[config.mk]
export PLATFORM = asap7
export DESIGN_NAME = spi_master_ctrl_flat
export DESIGN_NICKNAME = d
export VERILOG_FILES = /design/src/rtl/spi_pkg.sv /design/src/rtl/spi_master_ctrl_if.sv /design/src/rtl/spi_clk_div.sv /design/src/rtl/spi_master_ctrl.sv /design/src/flat_wrapper.sv
export SDC_FILE = /design/constraint.sdc
export NUM_CORES = 1
export LEC_CHECK = 0
export BUFFER_PORTS_ARGS = -buffer_cell BUFx2_ASAP7_75t_R
export CAP_MARGIN = 20
export CORE_MARGIN = 1.2
export CORE_UTILIZATION = 53
export CORNER = BC
export CTS_CLUSTER_SIZE = 10
export DETAILED_ROUTE_END_ITERATION = 16
export GPL_ROUTABILITY_DRIVEN = 1
export HOLD_SLACK_MARGIN = 3.0
export PLACE_DENSITY = 0.78
export SYNTH_ARGS = -nofsm -noshare
export SYNTH_HDL_FRONTEND = slang
export SYNTH_SLANG_ARGS = --single-unit
[constraint.sdc]
# times in ps, capacitances in fF
create_clock -name clk -period 169 [get_ports clk]
set_input_delay 33.8 -clock clk [delete_from_list [all_inputs] [get_ports clk]]
set_output_delay 33.8 -clock clk [all_outputs]
set_load 0.5 [all_outputs]
[src/rtl/spi_pkg.sv]
// spi_pkg: shared types and constants for the SPI master controller.
// State encoding, SPI mode constants ({CPOL, CPHA}) and the edge-counter width helper.
package spi_pkg;

   typedef enum logic [1:0] {
      IDLE  = 2'd0,
      SETUP = 2'd1,
      XFER  = 2'd2,
      HOLD  = 2'd3
   } spi_state_t;

   // Each mode encodes {CPOL, CPHA}.
   localparam logic [1:0] SPI_MODE0 = 2'b00;
   localparam logic [1:0] SPI_MODE1 = 2'b01;
   localparam logic [1:0] SPI_MODE2 = 2'b10;
   localparam logic [1:0] SPI_MODE3 = 2'b11;

   // The edge counter must hold the value 2*bits (the last sclk edge).
   function automatic int edge_cnt_width(input int bits);
      return $clog2(2 * bits + 1);
   endfunction

endpackage

[src/rtl/spi_master_ctrl_if.sv]
// spi_master_ctrl_if: requester-side handshake of the SPI master.
// The requester uses the master modport; the controller uses the slave modport.
interface spi_master_ctrl_if #(parameter int BITS = 12) ();
   logic            start;
   logic [BITS-1:0] din;
   logic            busy;
   logic            done;
   logic [BITS-1:0] dout;

   modport master (output start, output din, input busy, input done, input dout);
   modport slave  (input start, input din, output busy, output done, output dout);
endinterface

[src/rtl/spi_clk_div.sv]
// spi_clk_div: half-period tick generator. Emits a one-cycle tick every
// CLK_DIV enabled cycles; the count restarts from zero whenever en is low.
module spi_clk_div #(
   parameter int CLK_DIV = 5
) (
   input  logic clk,
   input  logic rst,
   input  logic en,
   output logic tick
);
   localparam int            CW   = (CLK_DIV > 1) ? $clog2(CLK_DIV) : 1;
   localparam logic [CW-1:0] LAST = CW'(CLK_DIV - 1);

   logic [CW-1:0] cnt;

   // Count enabled cycles modulo CLK_DIV; cleared while disabled so it restarts on enable rise.
   always_ff @(posedge clk or posedge rst) begin
      if (rst) begin
         cnt <= '0;
      end else if (!en) begin
         cnt <= '0;
      end else if (cnt == LAST) begin
         cnt <= '0;
      end else begin
         cnt <= cnt + CW'(1);
      end
   end

   assign tick = en && (cnt == LAST);
endmodule

[src/rtl/spi_master_ctrl.sv]
// spi_master_ctrl: full-duplex SPI master with configurable width, divider,
// CPOL/CPHA and bit order. sclk is a registered data output, never a clock.
// Optional feature macro: SPI_MASTER_LOOPBACK_EN (adds the loopback input,
// which routes the internal mosi register into the RX sampler).
module spi_master_ctrl import spi_pkg::*; #(
   parameter int BITS      = 12,
   parameter int CLK_DIV   = 5,
   parameter bit CPOL      = 1'b0,
   parameter bit CPHA      = 1'b0,
   parameter bit MSB_FIRST = 1'b1
) (
   input  logic              clk,
   input  logic              rst,
   spi_master_ctrl_if.slave  bus,
   input  logic              miso,
`ifdef SPI_MASTER_LOOPBACK_EN
   input  logic              loopback,
`endif
   output logic              sclk,
   output logic              mosi,
   output logic              cs_n
);
   localparam int            EW        = edge_cnt_width(BITS);
   localparam logic [EW-1:0] LAST_EDGE = EW'(2 * BITS);
   localparam logic [EW-1:0] PENULT    = EW'(2 * BITS - 1);
   localparam logic [1:0]    S_IDLE    = IDLE;
   localparam logic [1:0]    S_SETUP   = SETUP;
   localparam logic [1:0]    S_XFER    = XFER;
   localparam logic [1:0]    S_HOLD    = HOLD;

   logic [1:0]      state;
   logic [BITS-1:0] tx_sr;
   logic [BITS-1:0] rx_sr;
   logic [EW-1:0]   edge_cnt;
   logic            tick;
   logic            lead;
   logic            do_edge;
   logic            rx_bit;

   function automatic logic first_bit(input logic [BITS-1:0] w);
      return MSB_FIRST ? w[BITS-1] : w[0];
   endfunction

   function automatic logic [BITS-1:0] shift_out(input logic [BITS-1:0] w);
      return MSB_FIRST ? {w[BITS-2:0], 1'b0} : {1'b0, w[BITS-1:1]};
   endfunction

   // Received bits enter at the end opposite to the first bit so the word lands in natural order.
   function automatic logic [BITS-1:0] shift_in(input logic [BITS-1:0] w, input logic b);
      return MSB_FIRST ? {w[BITS-2:0], b} : {b, w[BITS-1:1]};
   endfunction

   spi_clk_div #(.CLK_DIV(CLK_DIV)) u_clk_div (
      .clk  (clk),
      .rst  (rst),
      .en   (state != S_IDLE),
      .tick (tick)
   );

`ifdef SPI_MASTER_LOOPBACK_EN
   logic lb;
   assign rx_bit = lb ? mosi : miso;
`else
   assign rx_bit = miso;
`endif

   // The next sclk edge is leading when an even number of edges has been produced so far.
   assign lead    = ~edge_cnt[0];
   // The SETUP tick produces edge 1; XFER ticks produce the rest, then one extra half-period.
   assign do_edge = tick && ((state == S_SETUP) || ((state == S_XFER) && (edge_cnt != LAST_EDGE)));

   // Transfer FSM plus the sclk, shift-register and output registers it drives.
   always_ff @(posedge clk or posedge rst) begin
      if (rst) begin
         state    <= S_IDLE;
         tx_sr    <= '0;
         rx_sr    <= '0;
         edge_cnt <= '0;
         sclk     <= CPOL;
         mosi     <= 1'b0;
         cs_n     <= 1'b1;
         bus.busy <= 1'b0;
         bus.done <= 1'b0;
         bus.dout <= '0;
`ifdef SPI_MASTER_LOOPBACK_EN
         lb       <= 1'b0;
`endif
      end else begin
         bus.done <= 1'b0;
         case (state)
            S_IDLE: begin
               if (bus.start) begin
                  state    <= S_SETUP;
                  cs_n     <= 1'b0;
                  bus.busy <= 1'b1;
                  rx_sr    <= '0;
                  edge_cnt <= '0;
`ifdef SPI_MASTER_LOOPBACK_EN
                  lb       <= loopback;
`endif
                  if (CPHA) begin
                     tx_sr <= bus.din;
                     mosi  <= 1'b0;
                  end else begin
                     tx_sr <= shift_out(bus.din);
                     mosi  <= first_bit(bus.din);
                  end
               end
            end
            S_SETUP: begin
               if (tick) begin
                  state <= S_XFER;
               end
            end
            S_XFER: begin
               if (tick && (edge_cnt == LAST_EDGE)) begin
                  state <= S_HOLD;
               end
            end
            S_HOLD: begin
               if (tick) begin
                  state    <= S_IDLE;
                  cs_n     <= 1'b1;
                  mosi     <= 1'b0;
                  bus.busy <= 1'b0;
                  bus.dout <= rx_sr;
                  bus.done <= 1'b1;
               end
            end
            default: begin
               state <= S_IDLE;
            end
         endcase

         if (do_edge) begin
            sclk     <= ~sclk;
            edge_cnt <= edge_cnt + EW'(1);
            if (lead ^ CPHA) begin
               rx_sr <= shift_in(rx_sr, rx_bit);
            end
            // CPHA=1 advances on leading edges; CPHA=0 on trailing edges except the final one.
            if (CPHA ? lead : (!lead && (edge_cnt != PENULT))) begin
               mosi  <= first_bit(tx_sr);
               tx_sr <= shift_out(tx_sr);
            end
         end
      end
   end
endmodule

[src/flat_wrapper.sv]
// flat-port wrapper written by rule: the top's interface ports become plain ports
module spi_master_ctrl_flat import spi_pkg::*;
#(
   parameter int BITS      = 12,
   parameter int CLK_DIV   = 5,
   parameter bit CPOL      = 1'b0,
   parameter bit CPHA      = 1'b0,
   parameter bit MSB_FIRST = 1'b1
)
  (clk, rst, miso, sclk, mosi, cs_n, bus_start, bus_din, bus_busy, bus_done, bus_dout);
  spi_master_ctrl_if #(.BITS(BITS)) bus_i ();
  input  logic clk;
  input  logic rst;
  input  logic miso;
  output logic sclk;
  output logic mosi;
  output logic cs_n;
  input wire logic [$bits(bus_i.start)-1:0] bus_start;
  input wire logic [$bits(bus_i.din)-1:0] bus_din;
  output wire logic [$bits(bus_i.busy)-1:0] bus_busy;
  output wire logic [$bits(bus_i.done)-1:0] bus_done;
  output wire logic [$bits(bus_i.dout)-1:0] bus_dout;
  assign bus_i.start = bus_start;
  assign bus_i.din = bus_din;
  assign bus_busy = bus_i.busy;
  assign bus_done = bus_i.done;
  assign bus_dout = bus_i.dout;
  spi_master_ctrl #(.BITS(BITS), .CLK_DIV(CLK_DIV), .CPOL(CPOL), .CPHA(CPHA), .MSB_FIRST(MSB_FIRST)) u_core (.clk(clk), .rst(rst), .bus(bus_i), .miso(miso), .sclk(sclk), .mosi(mosi), .cs_n(cs_n));
endmodule
==> flow_metrics.py, run 1 <==
metrics = {
    "place": {
        "hpwl_um": 495,
        "place_congestion": 0.544,
        "pre_cts_slack_ps": -21.0,
        "portBuffers": 32,
    },
    "worst_setup_path": {
        "path_class": "reg2reg",
        "path_max_fanout": 8,
        "worstSetupStartpointType": "register",
        "critPathBufInv": 2,
        "critical_path_required_ps": 198,
        "crit_path_top_delay_cell": "DFFASRHQNx1",
        "crit_top_cell": "BUFx6f",
        "worstPathArrival_ps": 217,
        "critPathMaxStageDelay_ps": 48,
        "path_cells": "BUFx6f, AND2x4, OR4x1, OR3x2, BUFx6f, AOI21x1",
        "path_delay_family": "simple AND/OR/NAND/NOR gates",
        "critPathCaptureType": "register",
    },
    "clocking": {
        "numCtsBuffers": 5,
        "clock_sinks": 51,
        "htreeDepth": 2,
        "cts_tree": "built",
        "clockBufferDepth": 2,
        "clock_latency_ps": 44,
        "root_buffer": "BUFx2",
        "cts.clk_slew.worst_paths_ps": 39,
    },
    "floorplan": {
        "core-area_um2": 71.4,
        "placementRows": 31,
        "die_area_um2": 121,
        "die_y_um": 11.0,
        "die_w_um": 11.0,
        "ioPinCount": 33,
        "start_util_pct": 55.2,
    },
    "logic_synthesis": {
        "yosysSeqAreaShare_pct": 49.1,
        "yosys_most_used_dff": "DFFASRHQNx1",
        "synthCells": 268,
        "netlist_area_um2": 39.4,
        "yosys-top-cells-count": "DFFASRHQNx1 (51), INVx1 (34), OA21x2 (24)",
        "synth_top_cell_area_share_pct": 49.1,
        "async_flop_share_pct": 100,
        "synth_top_area_cell": "DFFASRHQNx1",
        "syn_area_per_cell_um2": 0.147,
        "yosysMostFrequentCell": "DFFASRHQNx1",
        "ys_ff_latch": 51,
        "synth_warnings": 1,
        "ys_top_cells_by_area": "DFFASRHQNx1 (49%), OA21x2 (6.2%), AND4x1 (4.1%)",
        "ys_types": 34,
    },
    "run_status": {
        "status": "finished with violations",
        "violations": "setup timing",
    },
    "global_routing": {
        "use_m3_pct": 14.9,
        "grt_max_degree": 24,
        "grt_pass1_wl_mm": 1.19,
        "track_usage_pct": 7.37,
        "use_m2_pct": 17.3,
        "grt_use_m4_pct": 1.96,
        "grt_pass1_vias": 2599,
        "grt.busiest_layer": "M2",
        "grt_overflow": 0,
    },
    "sta": {
        "finalSetupViolations": 31,
        "worstMarginPinSlew_ps": 55.8,
        "finalHoldViolations": 0,
        "skew_ps": 4.98,
        "fin_ws_ps": -18.9,
        "fmax_mhz": 5320,
        "min_period_ps": 188,
        "slew_violations": 0,
        "relSlewSlack_pct": 82.6,
        "fin_crit_sh_pct": 111,
        "rsz0062_at_grt": "yes",
    },
    "final_layout": {
        "n_antenna_cell": 0,
        "layout-drive-gt1-share_pct": 38.2,
        "fillers": 378,
        "nNetsFinal": 400,
        "syn2layout_area_growth_pct": 27.5,
        "fin_util_pct": 70.3,
    },
    "routing": {
        "drc": 0,
        "num_vias": 2857,
        "wire_per_inst_um": 1.60,
        "drt_pass1_iterations": 4,
        "first_iter_violations": 52,
        "wl_um": 715,
        "vias_per_cell": 6.39,
        "route.antenna.remaining_nets": 0,
    },
    "min_path": {
        "hold_class": "in2async",
    },
    "power_and_ir_drop": {
        "pwr_density_cell_nw_per_um2": 42200,
        "power.leakage_nw": 26.4,
        "irDropWorstVdd_mv": 10.1,
    },
    "flow_run": {
        "max-cap-violations": 0,
    },
}
## stage by stage
step	cell area [um^2]	std cells	hold slack, ps	power, mW	TNS (ps)
global placement	47.4	424	38.1	1.81	-368
global route	50.2	447	5.21	2.20	-492
detailed placement	47.4	424	39.5	1.83	-468
CTS	49.6	441	6.91	2.08	-362
finish	50.2	447	5.60	2.12	-393
floorplan	42.0	318	35.9	1.62	-250
## timing repair
item,4_1_cts,5_1_grt
gates cloned,3,0
hold buffers,2,0
setup buffers,4,6
endpoints found under the setup margin,43,43
hold endpoints to repair,15,0
pin swaps,8,9
resized for setup,14,2
## registers in the layout (all words and copies together), names as in the netlist
register	flops
u_core.bus.dout	12
u_core.rx_sr	12
u_core.tx_sr	12
u_core.edge_cnt	5
u_core.u_clk_div.cnt	3
u_core.state	2
u_core.bus.busy	1
u_core.bus.done	1
u_core.cs_n	1
u_core.mosi	1
u_core.sclk	1
## where the power goes
part	leakage [nW]	internal [mW]	switching, mW
Clock	0.426	0.0554	0.162
Sequential	5.66	0.694	0.141
Combinational	20.3	0.615	0.453
Total	26.4	1.36	0.755
## logic make-up after synthesis
kind of cell           share of synthesized area [%]
flip-flops                                      49.1
AO/OA/AOI/OAI                                   17.9
other                                          0.111
XOR/XNOR                                        1.22
AND/OR/NAND/NOR                                 23.2
buffers and inverters                           8.51
## area by class of cell
type | instances | area (um^2) | area share, %
flip-flops and latches | 51 | 19.3 | 38.5
multi-input cells | 160 | 17.0 | 33.9
repair buffers | 79 | 7.23 | 14.4
tie cells | 51 | 2.23 | 4.44
well taps | 62 | 1.81 | 3.60
inverters | 35 | 1.63 | 3.25
clock inverters | 3 | 0.481 | 0.958
clock buffers | 5 | 0.365 | 0.726
repair inverters | 1 | 0.0875 | 0.174
## layer usage
metal | up-vias | routed length [um]
M7 | - | 0
M6 | 0 | 0
M5 | 0 | 16
M2 | 1576 | 263
M4 | 22 | 70
M1 | 1079 | -
M3 | 180 | 364
## worst min-delay path, delay by kind of cell
family	cells	cell delay, ps
buffers and inverters	3	44
## layout by cell type (no fill, tap or decap), drive strengths merged, types with 3 or more instances in the layout
master,count
AND2,5
OR2,12
AOI21,12
OR3,3
AND3,4
AND4,16
NOR2,18
OA21,24
NOR3,3
OAI21,3
AO21,16
OR4,13
DFFASRHQN,51
TIEHI,51
INV,38
NAND2,16
BUF,84
## path summary, 6_finish.rpt
| path | from | to | slack, ps | cells past startpoint |
|---|---|---|---|---|
| min | rst | u_core.bus.dout[8]$_DFFE_PP0P_ | 6 | 3 |
| min in group clk | miso | u_core.rx_sr[0]$_DFF_PP0_ | 10 | 3 |
| max reg2reg | u_core.state[0]$_DFFE_PP0P_ | u_core.rx_sr[8]$_DFF_PP0_ | -19 | 6 |
| max in group asynchronous | rst | u_core.rx_sr[2]$_DFF_PP0_ | 112 | 4 |
| max | u_core.state[0]$_DFFE_PP0P_ | u_core.rx_sr[8]$_DFF_PP0_ | -19 | 6 |
| min reg2reg | u_core.tx_sr[0]$_DFF_PP0_ | u_core.tx_sr[0]$_DFF_PP0_ | 39 | 1 |
Note: power is estimated with default switching activity, not from simulation.
==> run 2, diff against run 1 <==
Settings changed: BUFFER_PORTS_ARGS -buffer_cell BUFx2_ASAP7_75t_R to -buffer_cell BUFx3_ASAP7_75t_R, CORE_MARGIN 1.2 to unset.
==> run 2 against run 1 <==
The run still ends with setup timing unresolved. Power rose by 2.2%. Critical path depth stayed put. Fmax rose by 0.66%. Register-to-register slack barely moved. Global-route usage up 0.67 points. Final cell count up 1.1%. Sequential share of layout area down 0.81 points. Clock skew rose by 0.22 ps. Count of clock-buffer cells in the layout is the same. Critical path type unchanged.
==> flow_metrics.py, run 2 (synthesized netlist as in run 1, its figures left out) <==
metrics = {
    "final_layout": {
        "instances_no_fill": 452,
        "final_common_cell": "BUFx3",
        "fin_util_pct": 71.4,
        "n_antenna_cell": 0,
        "reg_top3": "u_core.bus.dout x12, u_core.rx_sr x12, u_core.tx_sr x12",
        "layout-drive-gt1-share_pct": 38.7,
        "final_area_um2": 51.3,
        "nNetsFinal": 405,
        "syn2layout_area_growth_pct": 30.2,
        "final_cell_mix": "BUFx3 (60), DFFASRHQNx1 (51), TIEHIx1 (51), INVx1 (32), OA21x2 (24)",
    },
    "power_and_ir_drop": {
        "combPwrFrac_pct": 51.8,
        "switchingPower_mw": 0.758,
        "irDropWorstVdd_mv": 11.0,
        "power.leakage_nw": 28.0,
        "pwr_density_cell_nw_per_um2": 42200,
        "p_clk_share_pct": 9.9,
        "power_mw": 2.17,
        "p_int_mw": 1.41,
        "pwr-share-seq_pct": 38.3,
        "swShare_pct": 35.0,
    },
    "floorplan": {
        "ioPinCount": 33,
        "die_w_um": 10.6,
        "die_y_um": 10.6,
        "placementRows": 31,
        "start_util_pct": 54.8,
        "die_area_um2": 113,
        "core-area_um2": 71.9,
    },
    "worst_setup_path": {
        "critPathMaxStageDelay_ps": 48,
        "worstPathArrival_ps": 217,
        "critPathBufInv": 2,
        "timing.reg2reg.setup_slack_ps": -18,
        "crit_top_cell": "BUFx6f",
        "worstSetupStartpointType": "register",
        "path_cells": "BUFx6f, OR2x2, AND5x2, BUFx6f, AND4x1, AO211x2",
        "path_delay_family": "simple AND/OR/NAND/NOR gates",
        "path_class": "reg2reg",
        "crit_path_top_delay_cell": "DFFASRHQNx1",
        "critical_path_required_ps": 200,
        "path_max_fanout": 6,
        "critPathCaptureType": "register",
    },
    "place": {
        "placed_cell_area_um2": 47.6,
        "hpwl_um": 481,
        "place_congestion": 0.531,
        "pre_cts_slack_ps": -16.6,
        "dp_cells": 421,
        "portBuffers": 32,
    },
    "global_routing": {
        "grt_pass1_wl_mm": 1.18,
        "grt_max_degree": 24,
        "grt_pass1_vias": 2641,
        "track_usage_pct": 8.04,
        "grt_overflow": 0,
    },
    "routing": {
        "first_iter_violations": 37,
        "wl_um": 712,
        "route.antenna.remaining_nets": 0,
        "vias_per_cell": 6.29,
        "drc": 0,
        "wire_per_inst_um": 1.58,
        "num_vias": 2845,
        "drt_pass1_iterations": 3,
    },
    "sta": {
        "slew_violations": 0,
        "finalHoldViolations": 0,
        "rsz0062_at_grt": "yes",
        "skew_ps": 5.19,
        "fin_crit_sh_pct": 110,
        "worstMarginPinSlew_ps": 82.2,
        "relSlewSlack_pct": 74.3,
        "fin_ws_ps": -17.7,
        "whs_ps": 9.12,
        "tns_ps": -456,
        "fmax_mhz": 5360,
        "finalSetupViolations": 44,
        "min_period_ps": 187,
    },
    "run_status": {
        "violations": "setup timing",
        "status": "finished with violations",
    },
    "min_path": {
        "hold_class": "in2reg",
    },
    "clocking": {
        "clock_sinks": 51,
        "cts.clk_slew.worst_paths_ps": 37,
        "clock_latency_ps": 44,
        "htreeDepth": 2,
        "cts_tree": "built",
        "clockBufferDepth": 2,
        "numCtsBuffers": 5,
        "root_buffer": "BUFx2",
    },
    "flow_run": {
        "max-cap-violations": 0,
    },
}
==> run 2: cell count changes in the layout (fill, tap and decap cells not counted), moves of 2 or more <==
cell,change
BUFx3,+29
INVx4,+2
BUFx6f,+3
BUFx2,-32
BUFx4f,+2
==> run 2: worst reg2reg max path: stages (launching register included) <==
cell	delay, ps
DFFASRHQNx1	48
BUFx6f	17
OR2x2	17
AND5x2	36
BUFx6f	17
AND4x1	23
AO211x2	17
==> run 2: power groups by stage <==
stage | combinational [mW] | sequential [mW] | clock (mW)
after floorplan | 0.783 | 0.833 | 0
after global placement | 0.997 | 0.842 | 0
after detailed placement | 1.01 | 0.844 | 0
after CTS | 1.08 | 0.830 | 0.217
after global routing | 1.17 | 0.845 | 0.230
final | 1.12 | 0.831 | 0.214
==> run 2: layout make-up <==
cell class | count | area, um^2
Fill cell | 339 | 20.6
Sequential cell | 51 | 19.3
Timing Repair inverter | 3 | 0.248
Inverter | 35 | 1.63
Timing Repair Buffer | 82 | 8.31
Tap cell | 62 | 1.81
Tie cell | 51 | 2.23
Clock inverter | 3 | 0.277
Multi-Input combinational cell | 160 | 17.1
Clock buffer | 5 | 0.365
==> run 2: worst paths after layout <==
| path | to | startpoint | cells past startpoint |
|---|---|---|---|
| min reg2reg | u_core.tx_sr[0]$_DFF_PP0_ | u_core.tx_sr[0]$_DFF_PP0_ | 1 |
| min | u_core.rx_sr[0]$_DFF_PP0_ | miso | 3 |
| min in group asynchronous | u_core.bus.busy$_DFFE_PP0P_ | rst | 3 |
| max | u_core.edge_cnt[4]$_DFFE_PP0P_ | u_core.state[1]$_DFFE_PP0P_ | 6 |
| max reg2reg | u_core.edge_cnt[4]$_DFFE_PP0P_ | u_core.state[1]$_DFFE_PP0P_ | 6 |
| max in group asynchronous | u_core.bus.dout[1]$_DFFE_PP0P_ | rst | 4 |
==> run 2: what timing repair did <==
item,4_1_cts,5_1_grt
hold buffers,2,0
hold endpoints to repair,21,0
setup buffers,8,7
gates resized for setup,18,5
cloned,3,3
setup endpoints to repair,43,44
pin swaps,17,13
==> run 2: routing by layer <==
| metal | GRT usage, % | wire (um) |
|---|---|---|
| M7 | 0 | 0 |
| M6 | 0 | 0 |
| M5 | 2.08 | 20 |
| M4 | 2.10 | 56 |
| M3 | 16.5 | 371 |
| M2 | 18.5 | 264 |
==> run 3, diff against run 2 <==
Settings changed: ABC_AREA set to 1, CORE_UTILIZATION 53 to 54.
==> run 3 against run 2 <==
Global-route usage shrank 0.83 points. Critical path depth grew 1. Die area grew 4.5%. Power shrank 22%. First-iteration DRC count grew 110%. Sequential share of layout area shrank 1.8 points. Synthesized area grew 7.6%. Cell area grew 5.1%. Count of clock-buffer cells in the layout grew 1. Register-to-register slack is essentially flat. The run still ends with setup timing unresolved. Flip-flop and latch count is the same.
==> flow_metrics.py, run 3 <==
metrics = {
    "run_status": {
        "status": "finished with violations",
        "violations": "setup timing",
    },
    "final_layout": {
        "fillers": 376,
        "fin_util_pct": 70.9,
        "final_common_cell": "BUFx3",
        "instances_no_fill": 480,
        "regArea_um2": 19.3,
        "n_antenna_cell": 0,
        "nNetsFinal": 431,
        "layout-drive-gt1-share_pct": 30.0,
        "multiInputGateArea_um2": 19.9,
        "final_cell_mix": "BUFx3 (63), NAND2x1 (56), DFFASRHQNx1 (51), TIEHIx1 (51), INVx1 (37)",
        "reg_top3": "u_core.bus.dout x12, u_core.rx_sr x12, u_core.tx_sr x12",
        "syn2layout_area_growth_pct": 27.2,
    },
    "worst_setup_path": {
        "path_max_fanout": 13,
        "path_class": "reg2reg",
        "critPathCaptureType": "register",
        "worstSetupStartpointType": "register",
        "critical_path_required_ps": 200,
        "worstPathArrival_ps": 218,
    },
    "global_routing": {
        "grt_max_degree": 35,
        "track_usage_pct": 7.21,
        "grt_pass1_vias": 2667,
        "grt_overflow": 0,
        "grt_pass1_wl_mm": 1.16,
    },
    "power_and_ir_drop": {
        "power.leakage_nw": 31.1,
        "pwr_density_cell_nw_per_um2": 31200,
        "irDropWorstVdd_mv": 8.73,
    },
    "clocking": {
        "numCtsBuffers": 5,
        "root_buffer": "BUFx2",
        "clock_sinks": 51,
        "clockBufferDepth": 2,
        "htreeDepth": 2,
        "cts_tree": "built",
        "cts.clk_slew.worst_paths_ps": 38,
        "clock_latency_ps": 43,
    },
    "sta": {
        "finalSetupViolations": 43,
        "fin_ws_ps": -18.6,
        "worstMarginPinSlew_ps": 58.4,
        "whs_ps": 3.37,
        "relSlewSlack_pct": 81.8,
        "skew_ps": 4.29,
        "finalHoldViolations": 0,
        "min_period_ps": 188,
        "slew_violations": 0,
        "rsz0062_at_grt": "yes",
        "fin_crit_sh_pct": 111,
        "fmax_mhz": 5330,
    },
    "min_path": {
        "hold_class": "in2async",
    },
    "routing": {
        "vias_per_cell": 5.64,
        "drc": 0,
        "drt_pass1_iterations": 2,
        "wl_um": 671,
        "num_vias": 2705,
        "wire_per_inst_um": 1.40,
        "route.antenna.remaining_nets": 0,
        "first_iter_violations": 79,
    },
    "logic_synthesis": {
        "yosys-top-cells-count": "NAND2x1 (61), DFFASRHQNx1 (51), INVx1 (41)",
        "synth_warnings": 1,
        "synth_compound_area_share_pct": 13.7,
        "yosys_most_used_dff": "DFFASRHQNx1",
        "yosysMostFrequentCell": "NAND2x1",
        "synth_comb_area_leader": "simple AND/OR/NAND/NOR gates",
        "ys_types": 26,
        "yosys.area_share.adder_pct": 0,
        "async_flop_share_pct": 100,
        "synth_top_area_cell": "DFFASRHQNx1",
        "ys_ff_latch": 51,
        "synth_top_cell_area_share_pct": 45.6,
        "syn_area_per_cell_um2": 0.144,
        "synthSimpleGateAreaFrac_pct": 29.3,
        "synth_xor_area_share_pct": 2.27,
        "netlist_area_um2": 42.4,
        "synthCells": 294,
        "ys_top_cells_by_area": "DFFASRHQNx1 (46%), NAND2x1 (13%), OAI21x1 (7.2%)",
        "yosysSeqAreaShare_pct": 45.6,
    },
    "place": {
        "place_congestion": 0.508,
        "hpwl_um": 479,
        "portBuffers": 32,
        "dp_cells": 459,
    },
    "floorplan": {
        "core-area_um2": 76.0,
        "die_y_um": 10.9,
        "die_w_um": 10.9,
        "ioPinCount": 33,
        "start_util_pct": 55.7,
        "placementRows": 32,
        "die_area_um2": 118,
    },
    "flow_run": {
        "max-cap-violations": 0,
    },
}
[run 3: cell types whose count changed after synthesis, sizes merged, moves of 8 or more]
cell / delta
OR4: -13
INV: +8
OR2: -11
NAND3: +12
AND4: -16
AOI21: -9
NAND2: +55
NOR2: +12
OA21: -21
OAI21: +23
[run 3: per-layer routing]
metal	routed length (um)	track usage, %	vias to the layer above	share of wire [%]
M7	0	0	-	0
M6	0	0	0	0
M5	19	2.12	0	2.8
M4	49	1.81	25	7.3
M3	361	15.2	100	54
M2	241	16.0	1494	36
M1	-	-	1086	-
[run 3: logic make-up (layout without fill, tap and decap cells)]
logic type,after synthesis,count (layout)
DFF,51,51
AOI/OAI and AO/OA,54,54
and+or+nand+nor,123,123
buffers and inverters,59,131
xor gates and xnor gates,6,6
other,1,51
[run 3: report_power, final]
part,switching (mW),total (mW),internal [mW]
Sequential,0.0809,0.552,0.471
Clock,0.156,0.234,0.0775
Combinational,0.484,0.898,0.413
[run 3: what timing repair did]
action                                  CTS  global route
setup buffers                             4             3
hold buffers                              2             0
gates cloned                              3             1
endpoints found under the setup margin   44            45
pin swaps                                 9             3
hold endpoints to repair                 18             0
gates resized for setup                  15             6
[run 3: critical path, stage by stage, from the launching register on]
cell	delay [ps]
DFFASRHQNx1	48
BUFx3	17
BUFx3	15
INVx2	10
AND3x1	34
INVx4	20
NOR2x1	11
AO21x1	13
[run 3: path summary, 6_finish.rpt]
path,cells past startpoint,from,to,slack [ps]
worst max-delay path,7,u_core.state[1]$_DFFE_PP0P_,u_core.bus.dout[2]$_DFFE_PP0P_,-19
worst min-delay path,3,rst,u_core.rx_sr[9]$_DFF_PP0_,3
worst max register to register,7,u_core.state[1]$_DFFE_PP0P_,u_core.bus.dout[2]$_DFFE_PP0P_,-19
worst min register to register,1,u_core.rx_sr[8]$_DFF_PP0_,u_core.rx_sr[9]$_DFF_PP0_,41
max in group asynchronous,4,rst,u_core.edge_cnt[2]$_DFFE_PP0P_,106
min in group clk,4,miso,u_core.rx_sr[0]$_DFF_PP0_,9
[run 3: layout make-up]
| type | instances | area share [%] |
|---|---|---|
| multi-input cells | 183 | 36.9 |
| flip-flops and latches | 51 | 35.9 |
| repair buffers | 79 | 14.3 |
| tie cells | 51 | 4.14 |
| inverters | 43 | 3.84 |
| well taps | 64 | 3.46 |
| clock buffers | 6 | 1.00 |
| clock inverters | 2 | 0.352 |
| repair inverters | 1 | 0.135 |
[run 3: stage by stage]
stage | setup TNS, ps | cell area [um^2] | power [mW] | setup WS (ps)
6_report | -667 | 53.9 | 1.68 | -18.6
5_1_grt | -946 | 53.9 | 1.74 | -25.5
4_1_cts | -596 | 53.2 | 1.65 | -18.8
3_5_place_dp | -392 | 51.2 | 1.36 | -16.9
3_3_place_gp | -315 | 51.2 | 1.35 | -14.7
2_1_floorplan | -725 | 45.1 | 1.21 | -28.0
